This design was run with a modified .lib file in place of the original IHP SG13G2 PDK's. Gate delays, capacitances and power were changed (see the excerpt below), so these are not the results of the original IHP SG13G2. The PDK's .lef, .gds and wire RC files are unchanged.

## config.mk

```make
export PLATFORM = ihp-sg13g2
export DESIGN_NAME = app_sequencer
export DESIGN_NICKNAME = d
export VERILOG_FILES = /design/src/rtl/app_sequencer.sv
export SDC_FILE = /design/constraint.sdc
export NUM_CORES = 1
export LEC_CHECK = 0
export CORE_UTILIZATION = 45
export DETAILED_ROUTE_END_ITERATION = 6
export DONT_BUFFER_PORTS = 1
export GPL_TIMING_DRIVEN = 0
export LIB_FILES = /design/modified/sg13g2_stdcell_typ_1p20V_25C.lib
export PLACE_DENSITY_LB_ADDON = 0.12
export SYNTH_ARGS = -nofsm -noshare
export SYNTH_HDL_FRONTEND = slang
export SYNTH_SLANG_ARGS = --single-unit
```

## constraint.sdc

```tcl
create_clock -name clk -period 2.6 [get_ports clk]
set_input_delay 0.26 -clock clk [delete_from_list [all_inputs] [get_ports clk]]
set_output_delay 0.26 -clock clk [all_outputs]
set_load 0.02 [all_outputs]
```

## src/rtl/app_sequencer.sv

```systemverilog
// app_sequencer: arbitrates the shared OLED / 7-segment / LED resources
// between the menu and the applications, with a frame-counted blanking
// interval on every handover.
// Optional feature macro: PASSCODE_LOCK_EN (tetris is gated behind passcode).
module app_sequencer #(
   parameter int unsigned BLANK_FRAMES = 8,
   parameter int unsigned MIC_HOLD     = 25
) (
   input  logic       clk,
   input  logic       reset,
   input  logic       btn_sel,
   input  logic       btn_back,
   input  logic [2:0] menu_flag,
   input  logic       mic_trig,
   input  logic       pw_flag,
   input  logic       frame_tick,
   output logic [2:0] state,
   output logic [5:0] app_en,
   output logic       blank
);

   localparam int unsigned STATE_W = 3;
   localparam int unsigned EN_W    = 6;
   localparam int unsigned CNT_W   = 8;
   localparam int unsigned CMP_W   = CNT_W + 1;

   localparam logic [STATE_W-1:0] APP_MENU   = STATE_W'(0);
   localparam logic [STATE_W-1:0] APP_TETRIS = STATE_W'(4);
   localparam logic [STATE_W-1:0] APP_PASS   = STATE_W'(5);

   typedef enum logic [1:0] {
      FSM_MENU  = 2'd0,
      FSM_BLANK = 2'd1,
      FSM_RUN   = 2'd2
   } fsm_e;

   fsm_e               fsm_q, fsm_d;
   logic [STATE_W-1:0] tgt_q, tgt_d;
   logic [CNT_W-1:0]   frame_cnt_q, frame_cnt_d;
   logic [CNT_W-1:0]   mic_cnt_q, mic_cnt_d;
   logic [STATE_W-1:0] state_q, state_d;
   logic [EN_W-1:0]    app_en_q, app_en_d;
   logic               blank_q, blank_d;

   logic               mic_hit_c;
   logic               sel_valid_c;
   logic               frame_done_c;
   logic [STATE_W-1:0] sel_tgt_c;

`ifdef PASSCODE_LOCK_EN
   logic unlocked_q, unlocked_d;
   // Tetris is redirected to the passcode screen until unlocked.
   assign sel_tgt_c = (menu_flag == APP_TETRIS && !unlocked_q) ? APP_PASS : menu_flag;
`else
   logic unused_pw_flag;
   assign unused_pw_flag = pw_flag;
   assign sel_tgt_c      = menu_flag;
`endif

   // Mic held high long enough counts as a select this cycle.
   assign mic_hit_c    = mic_trig && (CMP_W'(mic_cnt_q) + CMP_W'(1) == CMP_W'(MIC_HOLD));
   assign sel_valid_c  = (btn_sel || mic_hit_c) && (menu_flag != 3'd0) && (menu_flag <= 3'd4);
   assign frame_done_c = frame_tick && (CMP_W'(frame_cnt_q) + CMP_W'(1) == CMP_W'(BLANK_FRAMES));

   // State register: FSM, counters and registered outputs.
   always_ff @(posedge clk) begin
      if (reset) begin
         fsm_q       <= FSM_MENU;
         tgt_q       <= '0;
         frame_cnt_q <= '0;
         mic_cnt_q   <= '0;
         state_q     <= '0;
         app_en_q    <= EN_W'(1);
         blank_q     <= 1'b0;
`ifdef PASSCODE_LOCK_EN
         unlocked_q  <= 1'b0;
`endif
      end else begin
         fsm_q       <= fsm_d;
         tgt_q       <= tgt_d;
         frame_cnt_q <= frame_cnt_d;
         mic_cnt_q   <= mic_cnt_d;
         state_q     <= state_d;
         app_en_q    <= app_en_d;
         blank_q     <= blank_d;
`ifdef PASSCODE_LOCK_EN
         unlocked_q  <= unlocked_d;
`endif
      end
   end

   // Next-state logic: selection, blanking countdown and return to menu.
   always_comb begin
      fsm_d       = fsm_q;
      tgt_d       = tgt_q;
      frame_cnt_d = frame_cnt_q;
      mic_cnt_d   = '0;
`ifdef PASSCODE_LOCK_EN
      unlocked_d  = unlocked_q;
`endif
      unique case (fsm_q)
         FSM_MENU: begin
            if (mic_trig && !mic_hit_c) begin
               mic_cnt_d = mic_cnt_q + CNT_W'(1);
            end
            if (sel_valid_c) begin
               tgt_d       = sel_tgt_c;
               frame_cnt_d = '0;
               mic_cnt_d   = '0;
               fsm_d       = FSM_BLANK;
            end
         end
         FSM_BLANK: begin
            if (frame_done_c) begin
               frame_cnt_d = '0;
               fsm_d       = (tgt_q == APP_MENU) ? FSM_MENU : FSM_RUN;
            end else if (frame_tick) begin
               frame_cnt_d = frame_cnt_q + CNT_W'(1);
            end
         end
         FSM_RUN: begin
            if (btn_back) begin
               tgt_d       = APP_MENU;
               frame_cnt_d = '0;
               fsm_d       = FSM_BLANK;
`ifdef PASSCODE_LOCK_EN
               if (state_q == APP_TETRIS) begin
                  unlocked_d = 1'b0;
               end
            end else if (state_q == APP_PASS && pw_flag) begin
               unlocked_d  = 1'b1;
               tgt_d       = APP_TETRIS;
               frame_cnt_d = '0;
               fsm_d       = FSM_BLANK;
`endif
            end
         end
         default: fsm_d = FSM_MENU;
      endcase
   end

   // Output logic: derived from the next state so outputs track the FSM edge.
   always_comb begin
      state_d  = state_q;
      blank_d  = 1'b0;
      app_en_d = '0;
      unique case (fsm_d)
         FSM_MENU:  state_d = APP_MENU;
         FSM_RUN:   state_d = tgt_d;
         FSM_BLANK: blank_d = 1'b1;
         default:   state_d = APP_MENU;
      endcase
      if (!blank_d) begin
         app_en_d = EN_W'(1) << state_d;
      end
   end

   assign state  = state_q;
   assign app_en = app_en_q;
   assign blank  = blank_q;

endmodule

```

## ihp-sg13g2_excerpts/config.mk

```make
# From ihp-sg13g2/config.mk (excerpt)
# The design's config.mk overrides what is set with ?=.
export DONT_USE_CELLS += \
sg13g2_lgcp_1 \
sg13g2_sighold \
sg13g2_slgcp_1 \
sg13g2_dfrbp_2
export IO_PLACER_V ?= Metal2
export IO_PLACER_H ?= Metal3
export MIN_ROUTING_LAYER    ?= Metal2
export MAX_ROUTING_LAYER    ?= Metal5
```

## ihp-sg13g2_excerpts/tech.lef

```lef
# From ihp-sg13g2/lef/sg13g2_tech.lef (excerpt)
LAYER Metal2
  TYPE ROUTING ;
  DIRECTION VERTICAL ;
  PITCH 0.48 ;
  WIDTH 0.20 ;
END Metal2
LAYER Metal3
  TYPE ROUTING ;
  DIRECTION HORIZONTAL ;
  PITCH 0.42 ;
  WIDTH 0.20 ;
END Metal3
LAYER Metal4
  TYPE ROUTING ;
  DIRECTION VERTICAL ;
  PITCH 0.48 ;
  WIDTH 0.20 ;
END Metal4
LAYER Metal5
  TYPE ROUTING ;
  DIRECTION HORIZONTAL ;
  PITCH 0.42 ;
  WIDTH 0.20 ;
END Metal5
# From ihp-sg13g2/lef/sg13g2_stdcell.lef (excerpt)
SITE CoreSite
  CLASS CORE ;
  SIZE 0.48 BY 3.78 ;
END CoreSite
```

## ihp-sg13g2_excerpts/setRC.tcl

```tcl
# From ihp-sg13g2/setRC.tcl (excerpt)
# Resistance in kohm and capacitance in pF, per um of wire. Final timing uses extracted values instead.
set_layer_rc -layer Metal2 -resistance 2.53519E-03 -capacitance 1.69121E-04
set_layer_rc -layer Metal3 -resistance 1.54329E-03 -capacitance 1.82832E-04
set_layer_rc -layer Metal4 -resistance 6.31424E-04 -capacitance 1.66454E-04
set_layer_rc -layer Metal5 -resistance 6.84051E-04 -capacitance 8.57431E-05
set_wire_rc -signal -resistance 2.07259E-03 -capacitance 1.73072E-04
set_wire_rc -clock -resistance 2.48603E-03 -capacitance 1.44812E-04
```

## ihp-sg13g2_excerpts/modified/cells.lib

```liberty
/* modified .lib: these are not the original PDK's values */
/* Excerpt of the modified library that the flow read. It holds, for a selection of cell families,
   the type with the most instances after synthesis of run 1. It also covers part of the worst setup
   path after layout of run 1. Some of that path's arcs have their delay table, with only the index
   points near the path's slews and loads. Where several tables fit an arc's edges, the slowest sets
   its delay; tables that set no delay on this path are left out. Further tables are examples, with
   their first few index points only. Other cells, attributes and tables are omitted. */
/* /design/modified/sg13g2_stdcell_typ_1p20V_25C.lib (modified) */
library (sg13g2_stdcell_typ_1p20V_25C) {
  delay_model : table_lookup;
  capacitive_load_unit (1,pf);
  leakage_power_unit : "1pW";
  time_unit : "1ns";
  voltage_unit : "1V";
  nom_voltage : 1.2;
  power_lut_template (POWER_7x7ds1) {
    variable_1 : input_transition_time;
    variable_2 : total_output_net_capacitance;
  }
  lu_table_template (TIMING_DELAY_7x7ds1) {
    variable_1 : input_net_transition;
    variable_2 : total_output_net_capacitance;
  }
  power_lut_template (passive_POWER_7x1ds1) {
    variable_1 : input_transition_time;
  }
  cell (sg13g2_a21o_1) {
    area : 12.7008;
    pin (X) {
      direction : "output";
      function : "((A1*A2)+B1)";
      timing () {
        related_pin : "A2";
        timing_sense : positive_unate;
        timing_type : combinational;
        when : "!B1";
        cell_rise (TIMING_DELAY_7x7ds1) {
          index_1 ("0.0966, 0.174, 0.3294");
          index_2 ("0.001, 0.0234, 0.039");
          values ( \
            "0.163896, 0.262602, 0.323625", \
            "0.197618, 0.297845, 0.35897", \
            "0.24849, 0.351456, 0.412573" \
          );
        }
      }
    }
    pin (A1) {
      direction : "input";
      capacitance : 0.00282628;
    }
    pin (A2) {
      direction : "input";
      capacitance : 0.00291963;
    }
    pin (B1) {
      direction : "input";
      capacitance : 0.0027369;
    }
  }
  cell (sg13g2_a21oi_1) {
    area : 9.072;
    cell_leakage_power : 49.2251;
    pin (Y) {
      direction : "output";
      function : "!((A1*A2)+B1)";
      internal_power () {
        related_pin : "B1";
        rise_power (POWER_7x7ds1) {
          index_1 ("0.0186, 0.0966");
          index_2 ("0.001, 0.0234");
          values ( \
            "0.00211659, 0.00253889", \
            "0.00206049, 0.00230401" \
          );
        }
      }
    }
    pin (A1) {
      direction : "input";
      capacitance : 0.00313448;
    }
    pin (A2) {
      direction : "input";
      capacitance : 0.00317147;
    }
    pin (B1) {
      direction : "input";
      capacitance : 0.00299342;
    }
  }
  cell (sg13g2_and2_1) {
    area : 9.072;
    cell_leakage_power : 49.5396;
    pin (X) {
      direction : "output";
      function : "(A*B)";
      timing () {
        related_pin : "A";
        timing_sense : positive_unate;
        timing_type : combinational;
        cell_rise (TIMING_DELAY_7x7ds1) {
          index_1 ("0.0186, 0.0966");
          index_2 ("0.001, 0.0234, 0.039");
          values ( \
            "0.121987, 0.248551, 0.328964", \
            "0.181216, 0.309571, 0.389844" \
          );
        }
      }
    }
    pin (A) {
      direction : "input";
      capacitance : 0.00249171;
    }
    pin (B) {
      direction : "input";
      capacitance : 0.0024854;
    }
  }
  cell (sg13g2_buf_1) {
    area : 7.2576;
    cell_leakage_power : 40.8173;
    pin (X) {
      direction : "output";
      function : "A";
      timing () {
        related_pin : "A";
        timing_sense : positive_unate;
        timing_type : combinational;
        cell_fall (TIMING_DELAY_7x7ds1) {
          index_1 ("0.0186, 0.0966, 0.174");
          index_2 ("0.001, 0.0234, 0.039, 0.0648");
          values ( \
            "0.0569142, 0.116522, 0.154196, 0.216181", \
            "0.0923198, 0.153507, 0.191252, 0.253287", \
            "0.113855, 0.176541, 0.214404, 0.276604" \
          );
        }
      }
    }
    pin (A) {
      direction : "input";
      capacitance : 0.00217285;
    }
  }
  cell (sg13g2_dfrbpq_1) {
    area : 48.9888;
    cell_leakage_power : 275.679;
    pin (Q) {
      direction : "output";
      function : "IQ";
      timing () {
        related_pin : "CLK";
        timing_sense : non_unate;
        timing_type : rising_edge;
        cell_fall (TIMING_DELAY_7x7ds1) {
          index_1 ("0.0186, 0.0966");
          index_2 ("0.001, 0.0234, 0.039");
          values ( \
            "0.226799, 0.307403, 0.358285", \
            "0.282084, 0.362874, 0.413956" \
          );
        }
      }
    }
    pin (CLK) {
      direction : "input";
      capacitance : 0.00299125;
      internal_power () {
        rise_power (passive_POWER_7x1ds1) {
          index_1 ("0.0186, 0.0966, 0.174");
          values ( \
            "0.00927931, 0.00895482, 0.008977" \
          );
        }
      }
    }
    pin (D) {
      direction : "input";
      capacitance : 0.00153319;
    }
    pin (RESET_B) {
      direction : "input";
      capacitance : 0.00549359;
    }
    ff (IQ,IQN) {
      clear : "RESET_B'";
      clocked_on : "CLK";
      next_state : "D";
    }
  }
  cell (sg13g2_inv_1) {
    area : 5.4432;
    cell_leakage_power : 28.3514;
    pin (Y) {
      direction : "output";
      function : "!(A)";
      timing () {
        related_pin : "A";
        timing_sense : negative_unate;
        timing_type : combinational;
        cell_rise (TIMING_DELAY_7x7ds1) {
          index_1 ("0.0186, 0.0966");
          index_2 ("0.001, 0.0234, 0.039");
          values ( \
            "0.0285849, 0.118007, 0.17811", \
            "0.0553684, 0.177057, 0.239555" \
          );
        }
      }
    }
    pin (A) {
      direction : "input";
      capacitance : 0.0026954;
    }
  }
  cell (sg13g2_mux2_1) {
    area : 18.144;
    cell_leakage_power : 93.6088;
    pin (X) {
      direction : "output";
      function : "(!S*A0)+(S*A1)";
      timing () {
        related_pin : "A0";
        timing_sense : positive_unate;
        timing_type : combinational;
        cell_rise (TIMING_DELAY_7x7ds1) {
          index_1 ("0.0186, 0.0966, 0.174");
          index_2 ("0.001, 0.0234");
          values ( \
            "0.103424, 0.195873", \
            "0.149915, 0.242799", \
            "0.181552, 0.275605" \
          );
        }
      }
    }
    pin (A0) {
      direction : "input";
      capacitance : 0.00330885;
    }
    pin (A1) {
      direction : "input";
      capacitance : 0.00343269;
    }
    pin (S) {
      direction : "input";
      capacitance : 0.00600987;
    }
  }
  cell (sg13g2_nand2_1) {
    area : 7.2576;
    cell_leakage_power : 33.3107;
    pin (Y) {
      direction : "output";
      function : "!(A*B)";
    }
    pin (A) {
      direction : "input";
      capacitance : 0.00305909;
    }
    pin (B) {
      direction : "input";
      capacitance : 0.00315681;
    }
  }
  cell (sg13g2_nand2b_1) {
    area : 9.072;
    pin (Y) {
      direction : "output";
      function : "!(!A_N*B)";
      timing () {
        related_pin : "A_N";
        timing_sense : positive_unate;
        timing_type : combinational;
        cell_fall (TIMING_DELAY_7x7ds1) {
          index_1 ("0.0186, 0.0966");
          index_2 ("0.001, 0.0234");
          values ( \
            "0.0826984, 0.209466", \
            "0.125213, 0.252763" \
          );
        }
      }
    }
    pin (A_N) {
      direction : "input";
      capacitance : 0.00237671;
    }
    pin (B) {
      direction : "input";
      capacitance : 0.00320689;
    }
  }
  cell (sg13g2_nor2_1) {
    area : 7.2576;
    cell_leakage_power : 29.8525;
    pin (Y) {
      direction : "output";
      function : "!(A+B)";
      internal_power () {
        related_pin : "B";
        rise_power (POWER_7x7ds1) {
          index_1 ("0.0186, 0.0966, 0.174");
          index_2 ("0.001, 0.0234, 0.039");
          values ( \
            "0.00240467, 0.00285444, 0.00285714", \
            "0.00231487, 0.00258177, 0.00262", \
            "0.00248076, 0.00255796, 0.00257845" \
          );
        }
      }
    }
    pin (A) {
      direction : "input";
      capacitance : 0.00319271;
    }
    pin (B) {
      direction : "input";
      capacitance : 0.00306501;
    }
  }
  cell (sg13g2_nor4_2) {
    area : 21.7728;
    pin (Y) {
      direction : "output";
      function : "!(A+B+C+D)";
      timing () {
        related_pin : "C";
        timing_sense : negative_unate;
        timing_type : combinational;
        cell_rise (TIMING_DELAY_7x7ds1) {
          index_1 ("0.0186, 0.0966");
          index_2 ("0.001, 0.0468, 0.078");
          values ( \
            "0.163766, 0.656046, 0.986197", \
            "0.206145, 0.702806, 1.03396" \
          );
        }
      }
    }
    pin (A) {
      direction : "input";
      capacitance : 0.00604682;
    }
    pin (B) {
      direction : "input";
      capacitance : 0.00600302;
    }
    pin (C) {
      direction : "input";
      capacitance : 0.00595566;
    }
    pin (D) {
      direction : "input";
      capacitance : 0.00581067;
    }
  }
  cell (sg13g2_o21ai_1) {
    area : 9.072;
    cell_leakage_power : 69.652;
    pin (Y) {
      direction : "output";
      function : "!((A1+A2)*B1)";
      timing () {
        related_pin : "A1";
        timing_sense : negative_unate;
        timing_type : combinational;
        cell_rise (TIMING_DELAY_7x7ds1) {
          index_1 ("0.0186, 0.0966");
          index_2 ("0.001, 0.0234");
          values ( \
            "0.0895676, 0.29966", \
            "0.127767, 0.343083" \
          );
        }
      }
    }
    pin (A1) {
      direction : "input";
      capacitance : 0.00357384;
    }
    pin (A2) {
      direction : "input";
      capacitance : 0.00354104;
    }
    pin (B1) {
      direction : "input";
      capacitance : 0.00340221;
    }
  }
  cell (sg13g2_or4_1) {
    area : 14.5152;
    cell_leakage_power : 59.5723;
    pin (X) {
      direction : "output";
      function : "(A+B+C+D)";
      timing () {
        related_pin : "C";
        timing_sense : positive_unate;
        timing_type : combinational;
        cell_fall (TIMING_DELAY_7x7ds1) {
          index_1 ("0.0966, 0.174, 0.3294");
          index_2 ("0.001, 0.0234, 0.039");
          values ( \
            "0.379893, 0.552703, 0.635121", \
            "0.422197, 0.596699, 0.679217", \
            "0.489511, 0.669915, 0.753752" \
          );
        }
      }
    }
    pin (A) {
      direction : "input";
      capacitance : 0.00235494;
    }
    pin (B) {
      direction : "input";
      capacitance : 0.00227241;
    }
    pin (C) {
      direction : "input";
      capacitance : 0.00224259;
    }
    pin (D) {
      direction : "input";
      capacitance : 0.00216788;
    }
  }
  cell (sg13g2_tiehi) {
    area : 7.2576;
    cell_leakage_power : 29.033;
    pin (L_HI) {
      direction : "output";
      function : "1";
    }
  }
  cell (sg13g2_xnor2_1) {
    area : 14.5152;
    cell_leakage_power : 70.1161;
    pin (Y) {
      direction : "output";
      function : "!(A^B)";
      timing () {
        related_pin : "A";
        timing_sense : non_unate;
        timing_type : combinational;
        cell_rise (TIMING_DELAY_7x7ds1) {
          index_1 ("0.0186, 0.0966");
          index_2 ("0.001, 0.0234");
          values ( \
            "0.103353, 0.354188", \
            "0.155682, 0.415308" \
          );
        }
      }
    }
    pin (A) {
      direction : "input";
      capacitance : 0.00505961;
    }
    pin (B) {
      direction : "input";
      capacitance : 0.00457948;
    }
  }
}
```

# results with the modified .lib
### The excerpt's cells in the synthesized netlist of run 1

Cells by type:

| cell type | count | area of all instances (µm²) |
|---|---|---|
| dfrbpq_1 | 30 | 1469.7 |
| nor2_1 | 26 | 188.7 |
| a21oi_1 | 15 | 136.1 |
| nand2_1 | 14 | 101.6 |
| o21ai_1 | 10 | 90.7 |
| inv_1 | 7 | 38.1 |
| and2_1 | 5 | 45.4 |
| nand2b_1 | 5 | 45.4 |
| xnor2_1 | 4 | 58.1 |
| buf_1 | 4 | 29.0 |
| nor4_2 | 3 | 65.3 |
| a21o_1 | 3 | 38.1 |
| mux2_1 | 2 | 36.3 |
| or4_1 | 2 | 29.0 |
| tiehi | 1 | 7.3 |
| types not in the excerpt (17) | 42 | 480.7 |
| total | 173 | 2859.4 |

### Slew, load and delay along the final worst setup path of run 1

Extracted parasitics: loads include the wires, and delays are computed at the effective capacitance, not at the whole load.

| start of the path | value |
|---|---|
| path kind | reg2reg |
| launch clock arrival | 0.2383 ns |

Arcs:

| cell type | arc | transitions | wire delay to the input (ns) | slew at the input (ns) | output load (pF) | arc delay (ns) |
|---|---|---|---|---|---|---|
| dfrbpq_1 | CLK -> Q | rise -> fall | 0.0000 | 0.0411 | 0.0170 | 0.3001 |
| nand2b_1 | A_N -> Y | fall -> fall | 0.0001 | 0.0880 | 0.0068 | 0.1534 |
| nor4_2 | C -> Y | fall -> rise | 0.0000 | 0.0704 | 0.0099 | 0.2884 |
| a21o_1 | A2 -> X | rise -> rise | 0.0001 | 0.2684 | 0.0039 | 0.2416 |
| buf_2 | A -> X | rise -> rise | 0.0000 | 0.0497 | 0.0105 | 0.0924 |
| buf_1 | A -> X | rise -> rise | 0.0001 | 0.0360 | 0.0355 | 0.1689 |
| a221oi_1 | B1 -> Y | rise -> fall | 0.0008 | 0.1622 | 0.0049 | 0.1603 |
| buf_1 | A -> X | fall -> fall | 0.0000 | 0.1335 | 0.0070 | 0.1193 |
| buf_1 | A -> X | fall -> fall | 0.0000 | 0.0370 | 0.0404 | 0.1658 |
| or4_1 | C -> X | fall -> fall | 0.0006 | 0.1401 | 0.0038 | 0.4254 |
| a21oi_1 | A1 -> Y | fall -> rise | 0.0000 | 0.0886 | 0.0024 | 0.1088 |

| at the end point | value |
|---|---|
| arrival | 2.4645 ns |
| data required time | 2.6433 ns |
| path slack | 0.1788 ns |

# results with the modified .lib
==> results.toml, run 1 <==
[status]
status = "completed"

[logic_synthesis]
ys_seq_area_frac = 0.514
ys_top_cells_by_count = "dfrbpq_1 (30), nor2_1 (26), a21oi_1 (15)"
ys_ff_latch = 30
synthTopCellsByArea = "dfrbpq_1 (51%), nor2_1 (6.6%), a21oi_1 (4.8%), nand2_1 (3.6%), o21ai_1 (3.2%)"
synth_most_common_cell = "dfrbpq_1"
synth_cell_type_count = 32
netlist_area_mm2 = 0.00286
avgSynthCellArea_um2 = 16.5
postSynthCellCount = 173
synth_top_area_share = 0.514
ys.flop_type = "dfrbpq_1"
yosys.area.top_type = "dfrbpq_1"
yosysWarningCount = 1

[setup_path]
critPathKind = "flop to flop"
crit_path_end_kind = "flop"
path_max_fanout = 8
critPathLaunchType = "flop"
required_ns = 2.64
arrival_ns = 2.46
critical_path_buf_inv_count = 4
critical_path.top_delay_family = "simple AND/OR/NAND/NOR gates"
crit_chain = "nand2b_1 > nor4_2 > a21o_1 > buf_2 > buf_1 > a221oi_1 > buf_1 > buf_1 > or4_1 > a21oi_1"
max_stage_delay_ns = 0.43
cp_slowest_cell = "or4_1"
cp_common_cell = "buf_1"

[global_routing]
grt_busiest_layer = "Metal2"
globalRoutemetal3Util = 0.0771
grt_pass1_wl_mm = 7.14
grt_max_degree = 9
grt_usage = 0.0516
grt_use_metal2 = 0.136
grt_pass1_vias = 1206
antenna_found_initial = 0
grt_util_metal4 = 0.000737
grt_overflow = 0

[place]
gp_congestion = 0.457
hpwl_mm = 3.52
dp.cells = 207
io_buffers = 0

[min_path]
hold_path_class = "input port to flop"

[timing]
rsz0062_at_grt = "no"
max_freq_mhz = 413
min_period_ns = 2.42
finClkSkew_ns = 0.00719
min_period_over_period = 0.931
fin_tns_setup_ns = 0
hold_viol_final = 0
slew_viol_final = 0
drv_fanout = 0
slew_headroom = 0.849
tightest_slew_ns = 0.378
setup_viol = 0

[cts]
clock-sinks = 30
insertion_delay_ns = 0.24
cts_buffers = 9
cts_tree = "done"
clk_path_buf_depth = 2
root_buffer = "buf_4"
cts.clk_slew.worst_paths_ns = 0.04
htreeDepth = 3

[finish]
fin_cells = 223
n_antenna_cell = 0
layout-drive-gt1-share = 0.0942
area_growth_pct = 15.0
final_nets = 233

[routing]
firstDrtPassIters = 4
remaining_drc_errors = 0
vias = 1302
routed_wirelength_mm = 4.58
drt_iter0_drc = 77
antenna_left = 0
wl_per_cell_um = 20.5
vias_per_cell = 5.84

[floorplanning]
taps = 0
ios = 20
dieWidth_um = 115
die_y_um = 115
num_rows = 20
start_util = 0.478
die_area_mm2 = 0.0132
core_mm2 = 0.00599

[power]
power_density_mw_per_mm2 = 253
p_sw_frac = 0.185
p_leak_nw = 87.0
switchingPower_mw = 0.153
p_clk_frac = 0.280
combPwrFrac = 0.074
fin_total_pwr_mw = 0.830
ir_drop_mv = 1.83
power_frac_seq = 0.646
power.internal_mw = 0.677

[flow_run]
cap_violations = 0
## layout make-up
class                      instances  area, um2
clock inverter                     2       10.9
buffer                             6       47.2
fill                             350       2700
inverter                           7       38.1
multi-input combinational        129       1300
timing repair buffer              10       74.4
sequential                        30       1470
clock buffer                       9        131
tie                               30        218
## cell usage in the layout (no fill, tap or decap), types with 3 or more instances in the layout
cell and instances:
a21o_1 3, a221oi_1 3, tiehi 30, nor4_2 3, buf_2 3, nor2_1 26, nand3_1 4, nor3_1 6
nand2b_1 5, nand3b_1 3, xnor2_1 4, inv_1 9, and3_1 3, nor2b_1 3, a21oi_1 15, xor2_1 4
nand2_1 14, buf_1 13, o21ai_1 10, dfrbpq_1 30, buf_4 9, and2_1 5
## flip-flops by register name, summed over array words and instances, names as in the netlist
signal       cells
state            3
app_en           6
frame_cnt_q      8
mic_cnt_q        8
tgt_q            3
blank            1
fsm_q            1
## power by group through the flow
stage                     Clock, mW  Sequential [mW]  Combinational (mW)
after global routing          0.260            0.536              0.0675
after detailed placement          0            0.542              0.0570
after global placement            0            0.542              0.0531
final                         0.233            0.536              0.0614
after floorplan                   0            0.541              0.0445
after CTS                     0.242            0.536              0.0570
## repair_timing
action | in CTS | in global routing
endpoints found under the hold margin | 0 | 0
gates resized for setup | 0 | 1
hold buffers | 0 | 0
setup buffers | 0 | 5
endpoints found under the setup margin | 0 | 7
## per-layer routing
| layer | wire (um) | share of wire | up-vias |
|---|---|---|---|
| Metal5 | 0 | 0 | - |
| Metal4 | 207 | 0.045 | 0 |
| Metal3 | 1850 | 0.41 | 41 |
| Metal2 | 2520 | 0.55 | 571 |
| Metal1 | - | - | 690 |
## through the flow
stage | area (um2) | utilization | setup WS, ns | hold slack (ns)
2_1_floorplan | 3070 | - | 0.498 | 0.440
3_3_place_gp | 3070 | 0.513 | 0.175 | 0.470
3_5_place_dp | 3110 | 0.519 | 0.0647 | 0.487
4_1_cts | 3250 | 0.542 | 0.0369 | 0.238
5_1_grt | 3290 | 0.549 | 0.00811 | 0.246
6_report | 3290 | 0.549 | 0.179 | 0.247
## cell families after synthesis
family / synth area share
AO/OA/AOI/OAI: 0.115
XOR/XNOR: 0.0406
buffers and inverters: 0.0298
flip-flops: 0.514
multiplexers: 0.0127
other: 0.00254
AND/OR/NAND/NOR: 0.285
## worst paths after layout
kind	startpoint	endpoint	slack [ns]	cells past startpoint
hold reg to reg	frame_cnt_q[7]$_SDFFE_PP0P_	frame_cnt_q[7]$_SDFFE_PP0P_	0.50	2
setup reg to reg	mic_cnt_q[2]$_SDFF_PP0_	frame_cnt_q[5]$_SDFFE_PP0P_	0.18	10
hold / removal	menu_flag[2]	app_en[5]$_SDFF_PP0_	0.25	2
setup / recovery	mic_cnt_q[2]$_SDFF_PP0_	frame_cnt_q[5]$_SDFFE_PP0P_	0.18	10
Note: power is estimated with default switching activity, not from simulation.
==> run 2: changes to the inputs <==
==> constraint.sdc (replaced) <==
create_clock -name clk -period 2.5 [get_ports clk]
set_input_delay 0.25 -clock clk [delete_from_list [all_inputs] [get_ports clk]]
set_output_delay 0.25 -clock clk [all_outputs]
set_load 0.02 [all_outputs]
# results with the modified .lib
==> results.toml, run 2 (same netlist as run 1, synthesis figures left out) <==
[min_path]
min_to = "app_en[5]$_SDFF_PP0_"
holdCritStartpoint = "menu_flag[2]"
min_path_cells = 2
hold_path_class = "input port to flop"

[timing]
slew_viol_final = 0
finClkSkew_ns = 0.00697
slew_headroom = 0.849
setup_viol = 0
max_freq_mhz = 426
timing.hold.ws_ns = 0.241
drv_fanout = 0
min_period_over_period = 0.939
min_period_ns = 2.35
rsz0062_at_grt = "no"
tightest_slew_ns = 0.378
hold_viol_final = 0

[routing]
firstDrtPassIters = 4
wl_per_cell_um = 21.1
routed_wirelength_mm = 4.69
antenna_left = 0
drt-metal2-wl_mm = 2.59
remaining_drc_errors = 0
drt_iter0_drc = 88
top_layer = "Metal5"
vias_per_cell = 5.85
vias = 1298
dr_wl_metal3_mm = 1.84
wl_metal4_um = 230

[cts]
insertion_delay_ns = 0.24
htreeDepth = 3
hold_buffers = 0
root_buffer = "buf_4"
cts_tree = "done"
clock-sinks = 30
cts_buffers = 9
clk_path_buf_depth = 2
cts.clk_slew.worst_paths_ns = 0.04

[finish]
final_nets = 232
layout-drive-gt1-share = 0.117
fin_area_mm2 = 0.00330
final_common_cell = "tiehi"
n_fill_cell = 352
ff_latch_area_mm2 = 0.00147
most-common-layout-cells = "tiehi (30), dfrbpq_1 (29), nor2_1 (26), a21oi_1 (15), nand2_1 (13)"
area_growth_pct = 15.5
fin_util = 0.552
n_antenna_cell = 0
multi_input_area_mm2 = 0.00132

[place]
postPlaceCellArea_mm2 = 0.00311
gp_congestion = 0.457
io_buffers = 0
hpwl_mm = 3.52

[setup_path]
critPathKind = "flop to flop"
r2r_start = "blank$_SDFF_PP0_"
path_max_fanout = 8
crit_path_end_kind = "flop"
arrival_ns = 2.39
critPathLaunchType = "flop"
rr_endpoint = "frame_cnt_q[5]$_SDFFE_PP0P_"
regToRegSetupSlack_ns = 0.15
ff2ff_path_depth = 7
required_ns = 2.54

[power]
p_leak_nw = 86.5
ir_drop_mv = 1.88
power_density_mw_per_mm2 = 261

[status]
status = "completed"

[floorplanning]
start_util = 0.478
ios = 20
taps = 0
die_area_mm2 = 0.0132
core_mm2 = 0.00599
num_rows = 20
dieWidth_um = 115
die_y_um = 115

[global_routing]
grt_pass1_wl_mm = 7.20
antenna_found_initial = 0
grt_usage = 0.0521
grt_pass1_vias = 1211
grt_max_degree = 9
grt_overflow = 0

[flow_run]
cap_violations = 0
==> run 2: cell types whose count changed in the layout (fill, tap and decap cells not counted) <==
cell      previous run  this run
buf_1               13        11
buf_2                3         4
dfrbpq_1            30        29
dfrbpq_2             0         1
nand2_1             14        13
nand2_2              1         2
nor3_1               6         4
nor3_2               0         2
==> run 2: area by class of cell <==
| cell class | instances | share of cell area |
|---|---|---|
| Clock inverter | 2 | 0.00330 |
| Multi-Input combinational cell | 129 | 0.399 |
| Sequential cell | 30 | 0.446 |
| Buffer | 6 | 0.0143 |
| Tie cell | 30 | 0.0659 |
| Timing Repair Buffer | 9 | 0.0209 |
| Inverter | 7 | 0.0115 |
| Clock buffer | 9 | 0.0396 |
==> run 2: how the worst max path moves through the flow <==
stage / from / to / slack, ns / cells after the start
5_1_grt: blank$_SDFF_PP0_ / frame_cnt_q[5]$_SDFFE_PP0P_ / 0.03 / 7
6_report: blank$_SDFF_PP0_ / frame_cnt_q[5]$_SDFFE_PP0P_ / 0.15 / 7
3_5_place_dp: mic_cnt_q[0]$_SDFF_PP0_ / app_en[4]$_SDFF_PP0_ / -0.04 / 8
4_1_cts: mic_cnt_q[3]$_SDFF_PP0_ / app_en[1]$_SDFF_PP0_ / 0.02 / 8
3_3_place_gp: frame_cnt_q[4]$_SDFFE_PP0P_ / app_en[4]$_SDFF_PP0_ / 0.07 / 6
2_1_floorplan: frame_cnt_q[4]$_SDFFE_PP0P_ / app_en[4]$_SDFF_PP0_ / 0.40 / 6
==> run 2: where the power goes <==
part           internal (mW)  total, mW  switching (mW)
logic                 0.0234     0.0625          0.0391
registers              0.551      0.558         0.00652
clock network          0.129      0.242           0.113
==> run 2: metrics by stage <==
step / setup TNS (ns) / cells / worst slack [ns] / total power [mW]
6_report: 0 / 222 / 0.152 / 0.862
5_1_grt: 0 / 222 / 0.0251 / 0.898
4_1_cts: 0 / 219 / 0.0178 / 0.869
3_5_place_dp: -0.0353 / 207 / -0.0353 / 0.623
3_3_place_gp: 0 / 202 / 0.0745 / 0.619
2_1_floorplan: 0 / 202 / 0.398 / 0.609
==> run 2: layer usage <==
layer / track usage / vias up
Metal5: 0 / -
Metal2: 0.137 / 561
Metal4: 0.000737 / 2
Metal1: - / 688
Metal3: 0.0776 / 47
==> run 2: worst max-delay path, stage by stage (launching register included) <==
cell	delay (ns)
dfrbpq_1	0.43
nor2b_1	0.38
and2_1	0.39
a221oi_1	0.12
buf_1	0.12
buf_1	0.17
or4_1	0.43
a21oi_1	0.11
==> run 2: what timing repair did <==
action	in CTS	in global routing
setup buffers	1	3
endpoints found under the setup margin	2	7
resized for setup	1	5
pin swaps	1	4
==> run 3: changes to the inputs <==
--- a/config.mk
+++ b/config.mk
@@ -5,9 +5,11 @@
 export SDC_FILE = /design/constraint.sdc
 export NUM_CORES = 1
 export LEC_CHECK = 0
+export BUFFER_PORTS_ARGS = -buffer_cell sg13g2_buf_2
+export CELL_PAD_IN_SITES_DETAIL_PLACEMENT = 1
+export CELL_PAD_IN_SITES_GLOBAL_PLACEMENT = 1
 export CORE_UTILIZATION = 45
 export DETAILED_ROUTE_END_ITERATION = 6
-export DONT_BUFFER_PORTS = 1
 export GPL_TIMING_DRIVEN = 0
 export LIB_FILES = /design/modified/sg13g2_stdcell_typ_1p20V_25C.lib
 export PLACE_DENSITY_LB_ADDON = 0.12
# results with the modified .lib
==> results.toml, run 3 (same netlist as run 1, synthesis figures left out) <==
[floorplanning]
core_mm2 = 0.00599
dieWidth_um = 115
die_area_mm2 = 0.0132
ios = 20
num_rows = 20
taps = 0
die_y_um = 115
start_util = 0.478

[setup_path]
path_max_fanout = 6
crit_path_end_kind = "flop"
critPathKind = "flop to flop"
arrival_ns = 2.38
ff2ff_path_depth = 6
critPathLaunchType = "flop"
regToRegSetupSlack_ns = 0.17
required_ns = 2.55

[routing]
wl_per_cell_um = 22.8
remaining_drc_errors = 0
routed_wirelength_mm = 5.57
firstDrtPassIters = 4
wl_metal4_um = 205
drt-metal2-wl_mm = 3.15
drt_iter0_drc = 88
vias_per_cell = 5.75
antenna_left = 0
vias = 1403
dr_wl_metal3_mm = 2.21

[place]
hpwl_mm = 4.18
gp_congestion = 0.453
io_buffers = 17
postPlaceCellArea_mm2 = 0.00326
dp.cells = 224

[power]
p_leak_nw = 68.6
power_density_mw_per_mm2 = 251
fin_total_pwr_mw = 0.877
ir_drop_mv = 3.26

[timing]
slew_headroom = 0.847
min_period_ns = 2.33
drv_fanout = 0
hold_viol_final = 0
slew_viol_final = 0
setup_viol = 0
finClkSkew_ns = 0.00667
tightest_slew_ns = 0.383
max_freq_mhz = 429
min_period_over_period = 0.932
timing.hold.ws_ns = 0.293

[finish]
fin_cells = 244
fin_area_mm2 = 0.00350
final_common_cell = "tiehi"
n_antenna_cell = 0
most-common-layout-cells = "tiehi (30), dfrbpq_1 (29), nor2_1 (26), buf_2 (22)"
layout-drive-gt1-share = 0.180
area_growth_pct = 22.4
final_nets = 254

[global_routing]
grt_pass1_vias = 1418
grt_overflow = 0
grt_pass1_wl_mm = 8.85
grt_usage = 0.0627
antenna_found_initial = 0
grt_max_degree = 9

[min_path]
hold_path_class = "input port to flop"
min_path_cells = 3

[status]
status = "completed"

[cts]
cts_buffers = 9
cts_tree = "done"
cts.clk_slew.worst_paths_ns = 0.04
root_buffer = "buf_4"
clock-sinks = 30
clk_path_buf_depth = 2
htreeDepth = 3
hold_buffers = 0
insertion_delay_ns = 0.24

[flow_run]
cap_violations = 0
[run 3: final cells by class]
type	instances	area, um2
fill	425	2490
sequential	30	1470
multi-input combinational	129	1320
timing repair buffer	31	261
tie	30	218
clock buffer	9	131
buffer	6	47.2
inverter	7	38.1
clock inverter	2	10.9
[run 3: through the flow]
step / setup WS, ns / TNS [ns] / util
floorplan: 0.398 / 0 / -
global placement: 0.0604 / 0 / 0.538
detailed placement: -0.113 / -0.113 / 0.545
CTS: 0.00574 / 0 / 0.570
global route: -0.00327 / -0.00327 / 0.585
finish: 0.171 / 0 / 0.585
[run 3: final timing paths]
path / startpoint / endpoint
hold reg to reg: state[1]$_SDFF_PP0_ / state[1]$_SDFF_PP0_
hold / removal: reset / app_en[0]$_SDFF_PP1_
setup / recovery: frame_cnt_q[4]$_SDFFE_PP0P_ / app_en[4]$_SDFF_PP0_
setup reg to reg: frame_cnt_q[4]$_SDFFE_PP0P_ / app_en[4]$_SDFF_PP0_
[run 3: layer usage]
metal,part of all wire,track usage,vias to the layer above
Metal4,0.037,0,0
Metal1,-,-,729
Metal2,0.57,0.171,643
Metal5,0,0,-
Metal3,0.40,0.0895,31
[run 3: where the power goes]
group | total [mW] | switching [mW] | internal [mW]
clock network | 0.246 | 0.117 | 0.129
logic | 0.0757 | 0.0464 | 0.0292
registers | 0.556 | 0.00510 | 0.551
total | 0.877 | 0.169 | 0.709
[run 3: worst max-delay path, stage by stage, from the launching register on]
cell and delay, ns:
dfrbpq_1 0.33, or4_1 0.50, nor4_2 0.34, nor2_1 0.16, a221oi_1 0.25, nand2b_2 0.25
and4_1 0.31
[run 3: what timing repair did]
item,CTS,global route
resized for setup,1,7
setup buffers,1,8
pin swaps,1,8
endpoints found under the setup margin,2,10
